$ cat src/rtl/pingpong_buf.sv
// pingpong_buf: double buffer feeding a downstream N-bit 2-to-1 mux.
// A producer fills one bank while the consumer reads the other. sel picks
// the bank offered to the reader, and rd_avail says that bank is full.
//
// Handshake (write side, strict valid/ready): a word transfers on a rising
// edge where wr_valid && wr_ready. While wr_ready is low, a wr_valid beat is
// ignored. It is not queued, and the producer must present it again.
// Read side: rd_done is a one-cycle release of the bank chosen by sel. It only
// takes effect while rd_avail is high.
module pingpong_buf #(
  parameter int N  = 4,
  parameter int AW = 2
) (
  input  logic          clk,
  input  logic          rst_n,
  input  logic          wr_valid,
  input  logic [N-1:0]  wr_data,
  output logic          wr_ready,
  input  logic [AW-1:0] rd_addr,
  input  logic          rd_done,
  output logic [N-1:0]  bank0_q,
  output logic [N-1:0]  bank1_q,
  output logic          sel,
  output logic          rd_avail,
  output logic [1:0]    dbg_full,
  output logic          dbg_wr_bank,
  output logic [AW-1:0] dbg_wr_ptr
);

  localparam int DEPTH = 2 ** AW;
  localparam logic [AW-1:0] LAST = {AW{1'b1}};

  logic [N-1:0]  r_bank0 [DEPTH];
  logic [N-1:0]  r_bank1 [DEPTH];
  logic          r_wr_bank;
  logic [AW-1:0] r_wr_ptr;
  logic [1:0]    r_full;
  logic          r_sel;

  logic          w_wr_fire;
  logic          w_wr_last;
  logic          w_rd_fire;
  logic [1:0]    w_full_nxt;

  assign wr_ready  = ~r_full[r_wr_bank];
  assign rd_avail  = r_full[r_sel];
  assign w_wr_fire = wr_valid & wr_ready;
  assign w_wr_last = (r_wr_ptr == LAST);
  assign w_rd_fire = rd_done & rd_avail;

  assign bank0_q = r_bank0[rd_addr];
  assign bank1_q = r_bank1[rd_addr];
  assign sel     = r_sel;

  assign dbg_full    = r_full;
  assign dbg_wr_bank = r_wr_bank;
  assign dbg_wr_ptr  = r_wr_ptr;

  // Next full flags. A completing write and a release always target different
  // banks, because a write needs an empty bank and a release needs a full one.
  always_comb begin
    w_full_nxt = r_full;
    if (w_rd_fire) w_full_nxt[r_sel] = 1'b0;
    if (w_wr_fire && w_wr_last) w_full_nxt[r_wr_bank] = 1'b1;
  end

  // Bank storage: the accepted word goes to the bank currently being filled.
  always_ff @(posedge clk or negedge rst_n) begin
    if (!rst_n) begin
      for (int i = 0; i < DEPTH; i++) begin
        r_bank0[i] <= '0;
        r_bank1[i] <= '0;
      end
    end else if (w_wr_fire) begin
      if (r_wr_bank) r_bank1[r_wr_ptr] <= wr_data;
      else           r_bank0[r_wr_ptr] <= wr_data;
    end
  end

  // Control state: write pointer and bank, full flags, and the reader's bank.
  always_ff @(posedge clk or negedge rst_n) begin
    if (!rst_n) begin
      r_wr_bank <= 1'b0;
      r_wr_ptr  <= '0;
      r_full    <= 2'b00;
      r_sel     <= 1'b0;
    end else begin
      r_full <= w_full_nxt;
      if (w_wr_fire) begin
        // The pointer wraps naturally at DEPTH-1 because DEPTH is a power of two.
        r_wr_ptr <= r_wr_ptr + AW'(1);
        if (w_wr_last) r_wr_bank <= ~r_wr_bank;
      end
      if (w_rd_fire) r_sel <= ~r_sel;
    end
  end

endmodule

$ cat config.mk
export PLATFORM = asap7
export DESIGN_NAME = pingpong_buf
export DESIGN_NICKNAME = d
export VERILOG_FILES = /design/src/rtl/pingpong_buf.sv
export SDC_FILE = /design/constraint.sdc
export NUM_CORES = 1
export LEC_CHECK = 0
export ABC_AREA = 1
export BUFFER_PORTS_ARGS = -buffer_cell BUFx3_ASAP7_75t_R
export CAP_MARGIN = 40
export CORE_AREA = 2 2 7.8 13.7
export CORNER = TC
export CTS_CLUSTER_DIAMETER = 15
export DETAILED_ROUTE_END_ITERATION = 10
export DIE_AREA = 0 0 9.8 15.7
export GPL_TIMING_DRIVEN = 0
export HOLD_SLACK_MARGIN = 2.0
export PLACE_DENSITY = 0.88
export RECOVER_POWER = 100
export SYNTH_ARGS = -nofsm -noshare
export SYNTH_HDL_FRONTEND = slang
export SYNTH_SLANG_ARGS = --single-unit
$ cat constraint.sdc
# times in ps, capacitances in fF
create_clock -name clk -period 505 [get_ports clk]
set_input_delay 25.25 -clock clk [delete_from_list [all_inputs] [get_ports clk]]
set_output_delay 25.25 -clock clk [all_outputs]
set_load 2 [all_outputs]
; ---- Word-level counts from Yosys, hierarchy flattened
; Index checks and enable logic that the tools add are counted.
[word_totals]
regBits = 38
wordCells = 58
[op_classes]
add_sub_neg = 1
n_lt_le_gt_ge = 7
n_eq_ne = 1
muxes = 20
n_bitwise = 10
n_reduce_logical = 7
[ops]
columns = op, count
row1 = $bwmux 16, 2
row2 = $mux 4, 5
row3 = $bmux 4 s2, 2
row4 = $demux 4 s2, 1
row5 = $ge 3x3->1 const B, 2
row6 = $mux 1, 6
row7 = $not 2->3, 2
row8 = $reduce_and 2->1, 3
row9 = $logic_and 1x1->1, 4
row10 = $lt 1x2->1 const B, 2
row11 = $mux 2, 2
row12 = $lt 3x1->1 const B, 1
row13 = $not 1->1, 3
row14 = $add 2x1->2 const B, 1
row15 = $and 1x1->1, 2
row16 = $and 2x2->2, 1
row17 = $demux 1 s1, 2
row18 = $eq 2x2->1 const B, 1
row19 = $ge 1x1->1 const B, 2
row20 = $not 2->2, 1
row21 = $or 2x2->2, 1

; ---- Longest topological paths before layout
; Gate-level depths: netlist of the first run.
[logic_depth]
word_depth = 9
depth_mapped = 6
depth_no_buf = 5

; ---- Worst setup path after synthesis of the first run
; Ideal clock, no wire load.
[synth_timing]
path_type = reg2reg
startpoint = register r_wr_bank, in the netlist dbg_wr_bank
endpoint = register r_wr_bank, in the netlist dbg_wr_bank
arrival_time_ps = 190.1
required_time_ps = 480.2
setup_slack_ps = 290.1
path_stages_with_launch = 7
n_path_buf = 2
period_less_slack_ps = 214.9
path_cell_list = DFFASRHQNx1 > BUFx6f > INVx5 > NAND3x2 > BUFx12f > NOR2x1 > AOI21x1
[synth_via]
elab_chain_cells = 5
elab_cells_between_ends = 6
cone_classes = mux: 2 / bitwise: 3 / reduce/logical: 1
[synth_rtl]
columns = item, line
row1 = start: declaration, 35  ; logic r_wr_bank;
row2 = start signal: assignment, 92  ; if (w_wr_last) r_wr_bank <= ~r_wr_bank;
row3 = $mux 1 (not written as such) (2 in a row), 45  ; assign wr_ready = ~r_full[r_wr_bank];
row4 = $not 1->1, 45
row5 = $and 1x1->1, 47  ; assign w_wr_fire = wr_valid & wr_ready;
row6 = $reduce_and 2->1 (no source line), --
; Several ways; a longest one is shown, not always the timed one. The select of a mux whose other input is x is not followed.
; A chain may end at the register's enable or synchronous reset.

; ---- Worst setup path in the final report of the first run
[layout_timing]
startpoint = register r_wr_bank, in the netlist dbg_wr_bank
endpoint = register r_bank0[3] (netlist name)
[layout_via]
elab_chain_cells = 5
elab_cells_between_ends = 6
cone_classes = mux: 2 / bitwise: 3 / reduce/logical: 1
[layout_rtl]
columns = item, line
row1 = $mux 1 (not written as such) (2 in a row), 45
row2 = $not 1->1, 45
row3 = $and 1x1->1, 47
row4 = $reduce_and 2->1 (no source line) *, --
row5 = end signal: indexed assignment, 76  ; else r_bank0[r_wr_ptr] <= wr_data;
row6 = end: declaration, 33  ; logic [N-1:0] r_bank0 [DEPTH];
; Mark *: on every way between the ends. The rest lies on a longest branch, timed or not. The select of a mux whose other input is x is not followed.

==> impl_metrics.ini, run 1 <==
[drt]
drt_wl_total_um = 711
antenna_left = 0
routed_via_density = 5.66
dr.pass1.iters = 4
wl_per_cell_um = 1.70
vias = 2365
drt_iter0_drc = 38
drc = 0

[hold_path]
holdPathStages = 4
hp-start = rd_done
hp-class = in2reg
hold_end = dbg_full[1]

[yosys]
synth_most_common_cell = NOR2x1
yosys-top-cells-count = 46 x NOR2x1, 38 x DFFASRHQNx1, 38 x INVx1
synth-seq-cells = 38
synth_cell_types = 25
synth_comb_area_leader = simple AND/OR/NAND/NOR gates
ys_top_cells_by_area = DFFASRHQNx1 38%, NOR3x1 13%, AOI21x1 11%
synth_warnings = 1
synth_compound_area_share_pct = 19.1
synth_fa_ha_area_share_pct = 0
synthArstFlopShare_pct = 100
syn_area_um2 = 38.1
synth_xor_area_share_pct = 0.842
synth_cells = 268
synth-simple-area-share_pct = 30.1
ys_seq_area_share_pct = 37.8
synth.top_cell.area_share_pct = 37.8
postSynthAreaPerCell_um2 = 0.142
synthFlopType = DFFASRHQNx1
yosysTopAreaCell = DFFASRHQNx1

[clocking]
tritoncts = built
htreeDepth = 2
clkLatencyLatePin_ps = 55
ctsResizeCount = 0
cts_sinks = 38
cts_made_buffers = 5
clockBufferDepth = 2
clkTransAtPathRegs_ps = 21
root_buffer = BUFx4

[placed_design]
io_buffers = 19
place.gp.congestion = 0.541
dp_hpwl_um = 556
pre_cts_ws_ps = 274
dpl.cell_count = 408

[job]
cap_violations = 0

[critical_path]
timing.rr.end = r_bank0[3]
cp_cell_sequence = BUFx2, NAND3x1, INVx1, BUFx2, AOI21x1, NOR2x1
startpoint = dbg_wr_bank
slowest_delay_ps = 70
cp_top_family = buffers and inverters
path_max_fanout = 10
ff2ff_setup_slack_ps = 177
r2r-start = dbg_wr_bank
path_class = reg2reg
critical_path_required_ps = 555
end_kind = flop
crit_path_start_kind = flop
cp.arrival_ps = 379
slowest_stage = INVx1
crit_top_cell = BUFx2
reg2reg_depth = 6
cp_num_buf_inv = 3

[floorplanning]
fp-row-count = 42
boundaryPins = 26
core_area_um2 = 64.9
die_y_um = 15.7
fp.dieW_um = 9.80
initial_core_util_pct = 58.7
die-area_um2 = 154

[global_route]
grt_overflow = 0
grt_pass1_wl_mm = 1.15
grt_max_degree = 21
grt_pass1_vias = 2318
grtUsageTotal_pct = 5.90

[timing]
layout_setup_ws_ps = 177
hold_violations = 0
tns_ps = 0
final-setup-viol-count = 0
fin_crit_ps = 328
slew-limit-headroom_pct = 57.2
fin_crit_sh_pct = 65.0
rsz0062_at_grt = false
clock-skew-final_ps = 2.65
fmax_ghz = 3.05
drv_slew = 0
worst_slew_pin_slew_ps = 137

[power_and_ir_drop]
pwr_density_cell_nw_per_um2 = 12500
p_leak_nw = 23.9
ir_drop_mv = 7.49

[layout]
finalNonFillerCells = 418
drive_gt1_share_pct = 21.0
syn2layout_area_growth_pct = 14.5
n_antenna_cell = 0
finalNetCount = 345

[status]
status = finished clean
## layer usage
metal  GRT usage [%]  routed length [um]
M5              1.88                  24
M4              1.92                  61
M2              10.3                 208
M3              14.1                 416
M6                 0                   0
M7                 0                   0
## tightest hold or removal path, delay by kind of cell
| kind | cells | cell delay [ps] |
|---|---|---|
| AO/OA/AOI/OAI | 1 | 11 |
| buffers and inverters | 2 | 22 |
| AND/OR/NAND/NOR | 1 | 17 |
## kinds of logic (layout without fill, tap and decap cells)
family / after synthesis / count (layout)
simple gates: 96 / 96
buf+inv: 66 / 95
compound gates: 65 / 65
flops: 38 / 38
xor+xnor: 2 / 2
other cells: 1 / 38
## where the power goes
part           switching, mW  internal [mW]  total [mW]
sequential            0.0231          0.159       0.182
combinational          0.202          0.108       0.310
clock                 0.0277         0.0246      0.0523
total                  0.253          0.292       0.544
## registers in the layout, summed over array words and instances, names as in the netlist
register and cells:
dbg_full 2, sel 1, r_bank1 16, dbg_wr_ptr 2, r_bank0 16, dbg_wr_bank 1
## layout by cell type, fill, tap and decap left out
cell and instances:
NOR3x1 32, BUFx4f 2, NOR3x2 1, NOR2x1 46, OA21x2 2, NAND2x1 4, BUFx3 6, BUFx4 5
NOR2x2 2, BUFx6f 2, NAND3x1 2, OAI22x1 9, TIEHIx1 38, AOI21x1 36, BUFx8 1, INVx2 2
DFFASRHQNx1 38, AND2x2 9, XOR2x2 2, INVx4 2, AO21x1 18, BUFx2 32, INVx1 41, INVx3 2
## worst max path at each step
stage	to	depth (start not counted)
after floorplan	dbg_wr_bank	6
after global placement	dbg_wr_bank	6
after detailed placement	r_bank0[6]	5
after CTS	wr_ready	5
after global routing	r_bank0[3]	6
final	r_bank0[3]	6
## per-stage QoR
step                      utilization (%)  power [mW]  hold WS (ps)  cell area (um^2)
after global routing                 67.2       0.566          3.52              43.6
after floorplan                         -       0.463          4.09              39.7
final                                67.2       0.544          4.59              43.6
after detailed placement             67.5       0.519          45.6              43.8
after CTS                            69.0       0.571          2.87              44.8
after global placement               67.5       0.514          45.5              43.8
## final cells by class
cell class	count	area, um^2
Buffer	19	1.63
Multi-Input combinational cell	163	18.8
Tie cell	38	1.66
Clock buffer	6	0.685
Timing Repair Buffer	23	1.75
Fill cell	371	21.3
Sequential cell	38	14.4
Tap cell	84	2.45
Inverter	47	2.23
## repair_timing
action	in CTS	in global routing
setup buffers	0	0
hold endpoints to repair	38	0
hold buffers	4	0
Power figures use the tool's default switching activity.
==> run 2: changes to the inputs <==
==> config.mk (replaced) <==
export PLATFORM = asap7
export DESIGN_NAME = pingpong_buf
export DESIGN_NICKNAME = d
export VERILOG_FILES = /design/src/rtl/pingpong_buf.sv
export SDC_FILE = /design/constraint.sdc
export NUM_CORES = 1
export LEC_CHECK = 0
export ABC_AREA = 0
export BUFFER_PORTS_ARGS = -buffer_cell BUFx3_ASAP7_75t_R
export CAP_MARGIN = 40
export CORE_AREA = 2 2 7.4 12.9
export CORNER = TC
export CTS_CLUSTER_DIAMETER = 15
export DETAILED_ROUTE_END_ITERATION = 10
export DIE_AREA = 0 0 9.4 14.9
export GPL_TIMING_DRIVEN = 0
export HOLD_SLACK_MARGIN = 2.0
export PLACE_DENSITY = 0.84
export RECOVER_POWER = 100
export SYNTH_ARGS = -nofsm -noshare
export SYNTH_HDL_FRONTEND = slang
export SYNTH_SLANG_ARGS = --single-unit
==> constraint.sdc (replaced) <==
# times in ps, capacitances in fF
create_clock -name clk -period 290 [get_ports clk]
set_input_delay 14.5 -clock clk [delete_from_list [all_inputs] [get_ports clk]]
set_output_delay 14.5 -clock clk [all_outputs]
set_load 2 [all_outputs]
==> run 2 against run 1 <==
Net effect:
- worst setup slack worse by 140 ps
- die area is 9.0% lower
- critical path depth is 2 lower
- first-iteration DRC count is 11% higher
- synthesized area is 24% lower
- count of clock-buffer cells in the layout is 1 higher
- sequential share of layout area is 6.5 points higher
- synthesized cell count is 24% lower
- register-to-register slack worse by 140 ps
==> impl_metrics.ini, run 2 <==
[floorplanning]
die_y_um = 14.9
fp-row-count = 39
core_area_um2 = 56.3
boundaryPins = 26
die-area_um2 = 140
initial_core_util_pct = 51.4
fp.dieW_um = 9.40

[timing]
fmax_ghz = 3.91
worst_slew_pin_slew_ps = 168
slew-limit-headroom_pct = 47.5
hold_violations = 0
fin_crit_sh_pct = 88.2
clock-skew-final_ps = 5.46
drv_slew = 0
fin_crit_ps = 256
final-setup-viol-count = 0
tns_ps = 0
rsz0062_at_grt = false

[drt]
dr.pass1.iters = 4
wl_per_cell_um = 1.53
drt_wl_total_um = 563
drt_iter0_drc = 42
vias = 2064
antenna_left = 0
drc = 0
dr_wl_m3_um = 322
wl_m2_um = 176
top_layer = M5
route.m4.wl_um = 46
routed_via_density = 5.59

[yosys]
yosysTopAreaCell = DFFASRHQNx1
synth_most_common_cell = DFFASRHQNx1
synth_warnings = 1
yosys-top-cells-count = 38 x DFFASRHQNx1, 36 x AO21x1, 25 x NOR2x1
synth.top_cell.area_share_pct = 49.8
syn_area_um2 = 28.9
postSynthAreaPerCell_um2 = 0.141
synthArstFlopShare_pct = 100
synth_cells = 205
ys_top_cells_by_area = DFFASRHQNx1 50%, AO21x1 11%, NOR2x1 7.6%
synthFlopType = DFFASRHQNx1
synth-seq-cells = 38
ys_seq_area_share_pct = 49.8
synth_cell_types = 20

[placed_design]
dp_hpwl_um = 414
place.gp.congestion = 0.538
io_buffers = 23

[clocking]
ctsResizeCount = 0
htreeDepth = 2
clkTransAtPathRegs_ps = 34
cts_made_buffers = 5
cts_sinks = 38
tritoncts = built
root_buffer = BUFx2
clkLatencyLatePin_ps = 54
clockBufferDepth = 2

[critical_path]
path_max_fanout = 6
startpoint = dbg_wr_bank
end_kind = output pin
r2r-start = dbg_wr_ptr[0]
ff2ff_setup_slack_ps = 36
reg2reg_depth = 5
crit_path_end = wr_ready
crit_path_start_kind = flop
path_class = reg2out
timing.rr.end = r_bank1[5]
critical_path_required_ps = 276
cp.arrival_ps = 241

[layout]
n_antenna_cell = 0
fin_util_pct = 64.8
syn2layout_area_growth_pct = 26.1
final_common_cell = BUFx2
reg_top3 = r_bank0 x16, r_bank1 x16
drive_gt1_share_pct = 32.6
finalNetCount = 300
final_cell_mix = 48 x BUFx2, 38 x DFFASRHQNx1, 38 x TIEHIx1

[hold_path]
hp-class = in2reg
hp-start = rd_done
holdPathStages = 4

[power_and_ir_drop]
p_leak_nw = 22.2
pwr_density_cell_nw_per_um2 = 21100
ir_drop_mv = 10.2

[global_route]
grt_pass1_vias = 1969
grt_overflow = 0
grtUsageTotal_pct = 5.12
grt_max_degree = 39
grt_pass1_wl_um = 942

[status]
status = finished clean

[job]
cap_violations = 0
-- run 2: final cells by class --
type	count	area (um^2)
plain buffers	13	1.02
clock buffers	7	0.744
clock inverters	1	0.0875
fillers	310	19.8
inverters	25	1.12
multi-input cells	128	12.0
flip-flops and latches	38	14.4
well taps	78	2.27
tie cells	38	1.66
repair buffers	41	3.13
-- run 2: routing by layer --
metal | vias up | global-route usage [%]
M1 | 801 | -
M2 | 1144 | 9.16
M3 | 99 | 11.3
M4 | 20 | 2.15
M5 | 0 | 2.07
M6 | 0 | 0
M7 | - | 0
-- run 2: how the worst min path moves through the flow --
stage | to | slack, ps
after floorplan | dbg_full[0] | -7
after global placement | r_bank0[14] | 34
after detailed placement | r_bank0[14] | 34
after CTS | sel | 4
after global routing | sel | 3
final | sel | 7
-- run 2: where the power goes --
group / switching, mW / internal, mW
Clock: 0.0517 / 0.0451
Combinational: 0.155 / 0.189
Sequential: 0.0624 / 0.264
Total: 0.269 / 0.498
-- run 2: logic make-up (layout without fill, tap and decap cells) --
group | count (synthesis) | count (layout) | share of synthesized area (%)
AOI/OAI and AO/OA | 63 | 63 | 20.9
xor gates and xnor gates | 1 | 1 | 0.555
buffers and inverters | 38 | 87 | 7.92
other | 1 | 38 | 0.151
DFF | 38 | 38 | 49.8
and+or+nand+nor | 64 | 64 | 20.6
-- run 2: what timing repair did --
action                     CTS  global route
setup endpoints to repair    0             0
hold buffers                18             0
hold endpoints to repair    75             0
setup buffers                0             0
-- run 2: worst max-delay path: stages (launching register included) --
cell	delay (ps)
DFFASRHQNx1	82
AND2x2	36
AO21x1	23
BUFx2	23
BUFx2	23
-- run 2: per-stage QoR --
step | area [um^2] | hold slack, ps | instances | power, mW | setup slack [ps]
6_report | 36.5 | 6.81 | 369 | 0.767 | 34.2
5_1_grt | 36.5 | 2.63 | 369 | 0.798 | 23.4
4_1_cts | 37.0 | 4.22 | 369 | 0.786 | 34.6
3_5_place_dp | 34.8 | 34.0 | 343 | 0.688 | 55.6
3_3_place_gp | 34.8 | 33.5 | 343 | 0.681 | 57.0
2_1_floorplan | 30.5 | -6.66 | 242 | 0.608 | 63.9
==> run 3: changes to the inputs <==
--- a/config.mk
+++ b/config.mk
@@ -8,11 +8,11 @@
 export ABC_AREA = 0
 export BUFFER_PORTS_ARGS = -buffer_cell BUFx3_ASAP7_75t_R
 export CAP_MARGIN = 40
-export CORE_AREA = 2 2 7.4 12.9
+export CORE_AREA = 2 2 9.6 9.8
 export CORNER = TC
 export CTS_CLUSTER_DIAMETER = 15
 export DETAILED_ROUTE_END_ITERATION = 10
-export DIE_AREA = 0 0 9.4 14.9
+export DIE_AREA = 0 0 11.6 11.8
 export GPL_TIMING_DRIVEN = 0
 export HOLD_SLACK_MARGIN = 2.0
 export PLACE_DENSITY = 0.84
==> run 3 against run 2 <==
Net effect:
- die area decreased by 2.3%
- sequential power about the same
- count of clock-buffer cells in the layout increased by 1
- critical path type unchanged
- critical endpoint unchanged
- largest cell class unchanged
==> impl_metrics.ini, run 3 (synthesized netlist as in run 2, its figures left out) <==
[status]
status = finished clean

[floorplanning]
die_y_um = 11.8
initial_core_util_pct = 51.0
fp.dieW_um = 11.6
fp-row-count = 28
boundaryPins = 26
die-area_um2 = 137
core_area_um2 = 56.7

[drt]
antenna_left = 0
routed_via_density = 5.94
drc = 0
vias = 2068
drt_iter0_drc = 28
drt_wl_total_um = 579
wl_per_cell_um = 1.66
dr.pass1.iters = 2

[hold_path]
hp-class = in2async

[power_and_ir_drop]
ir_drop_mv = 4.12
pwr_density_cell_nw_per_um2 = 21500
p_leak_nw = 22.2

[layout]
final_common_cell = BUFx2
drive_gt1_share_pct = 32.9
multiInputGateArea_um2 = 12.0
final_cell_mix = 51 x BUFx2, 38 x DFFASRHQNx1, 38 x TIEHIx1
finalNetCount = 301
n_antenna_cell = 0
syn2layout_area_growth_pct = 24.0
seq_area_um2 = 14.4
reg_top3 = r_bank0 x16, r_bank1 x16
fill_cells = 328
finalNonFillerCells = 348

[timing]
fin_crit_ps = 257
worst_slew_pin_slew_ps = 168
final-setup-viol-count = 0
rsz0062_at_grt = false
hold_violations = 0
clock-skew-final_ps = 6.44
fmax_ghz = 3.88
fin_crit_sh_pct = 88.8
drv_slew = 0
slew-limit-headroom_pct = 47.4
tns_ps = 0

[placed_design]
dp_hpwl_um = 398
place.gp.congestion = 0.565
io_buffers = 23
dpl.cell_count = 321

[critical_path]
slowest_delay_ps = 84
end_kind = output pin
crit_top_cell = BUFx2
path_max_fanout = 6
slowest_stage = DFFASRHQNx1
cp_num_buf_inv = 2
crit_path_start_kind = flop
cp_cell_sequence = AND2x2, AO21x1, BUFx2, BUFx2
cp.arrival_ps = 243
critical_path_required_ps = 276
cp_top_family = flip-flops
path_class = reg2out

[job]
cap_violations = 0

[clocking]
clockBufferDepth = 2
clkLatencyLatePin_ps = 54
clkTransAtPathRegs_ps = 37
ctsResizeCount = 0
hold_buffers = 18
cts_sinks = 38
cts_made_buffers = 5
root_buffer = BUFx2
htreeDepth = 2
tritoncts = built
postCtsSetupBuffers = 0

[global_route]
grt_overflow = 0
grt_pass1_wl_um = 948
grt_pass1_vias = 1979
grt_max_degree = 39
grtUsageTotal_pct = 5.35
## run 3: per-stage QoR
step	instance area, um^2	util (%)	total power, mW	hold slack, ps	worst slack, ps
floorplan	30.5	-	0.608	-6.66	63.9
global placement	34.2	60.2	0.682	34.7	58.3
detailed placement	34.2	60.2	0.688	34.8	54.2
CTS	36.3	64.0	0.787	3.41	34.9
global route	35.9	63.2	0.797	10.7	23.4
finish	35.9	63.2	0.769	13.7	32.6
## run 3: cell type report
class	instances	area share, %
Multi-Input combinational cell	128	33.5
Sequential cell	38	40.2
Tie cell	38	4.64
Inverter	25	3.13
Clock buffer	8	2.28
Timing Repair Buffer	42	8.91
Tap cell	56	4.55
Buffer	13	2.85
## run 3: path summary, 6_finish.rpt
path / to / slack [ps] / start / cells after the start
min in group clk: r_bank0[8] / 15 / wr_data[0] / 4
setup reg to reg: r_bank1[5] / 37 / dbg_wr_ptr[0] / 5
hold / removal: r_bank1[9] / 14 / rst_n / 3
hold reg to reg: dbg_wr_bank / 70 / dbg_wr_bank / 1
max in group asynchronous: r_bank0[5] / 235 / rst_n / 3
setup / recovery: wr_ready / 33 / dbg_wr_bank / 4
## run 3: worst min-delay path, stage by stage
cell and delay (ps):
BUFx2 13, BUFx2 15, BUFx2 68
## run 3: power breakdown
group	internal, mW	switching [mW]	total [mW]
clock	0.0468	0.0504	0.0972
sequential	0.264	0.0632	0.327
combinational	0.189	0.157	0.345
## run 3: routing by layer
layer / global-route usage [%] / vias to the layer above / routed length (um) / share of wire (%)
M5: 1.84 / 0 / 19 / 3.3
M4: 2.22 / 20 / 63 / 11
M2: 10.7 / 1127 / 201 / 35
M6: 0 / 0 / 0 / 0
M3: 11.3 / 118 / 294 / 51
M7: 0 / - / 0 / 0
M1: - / 803 / - / -
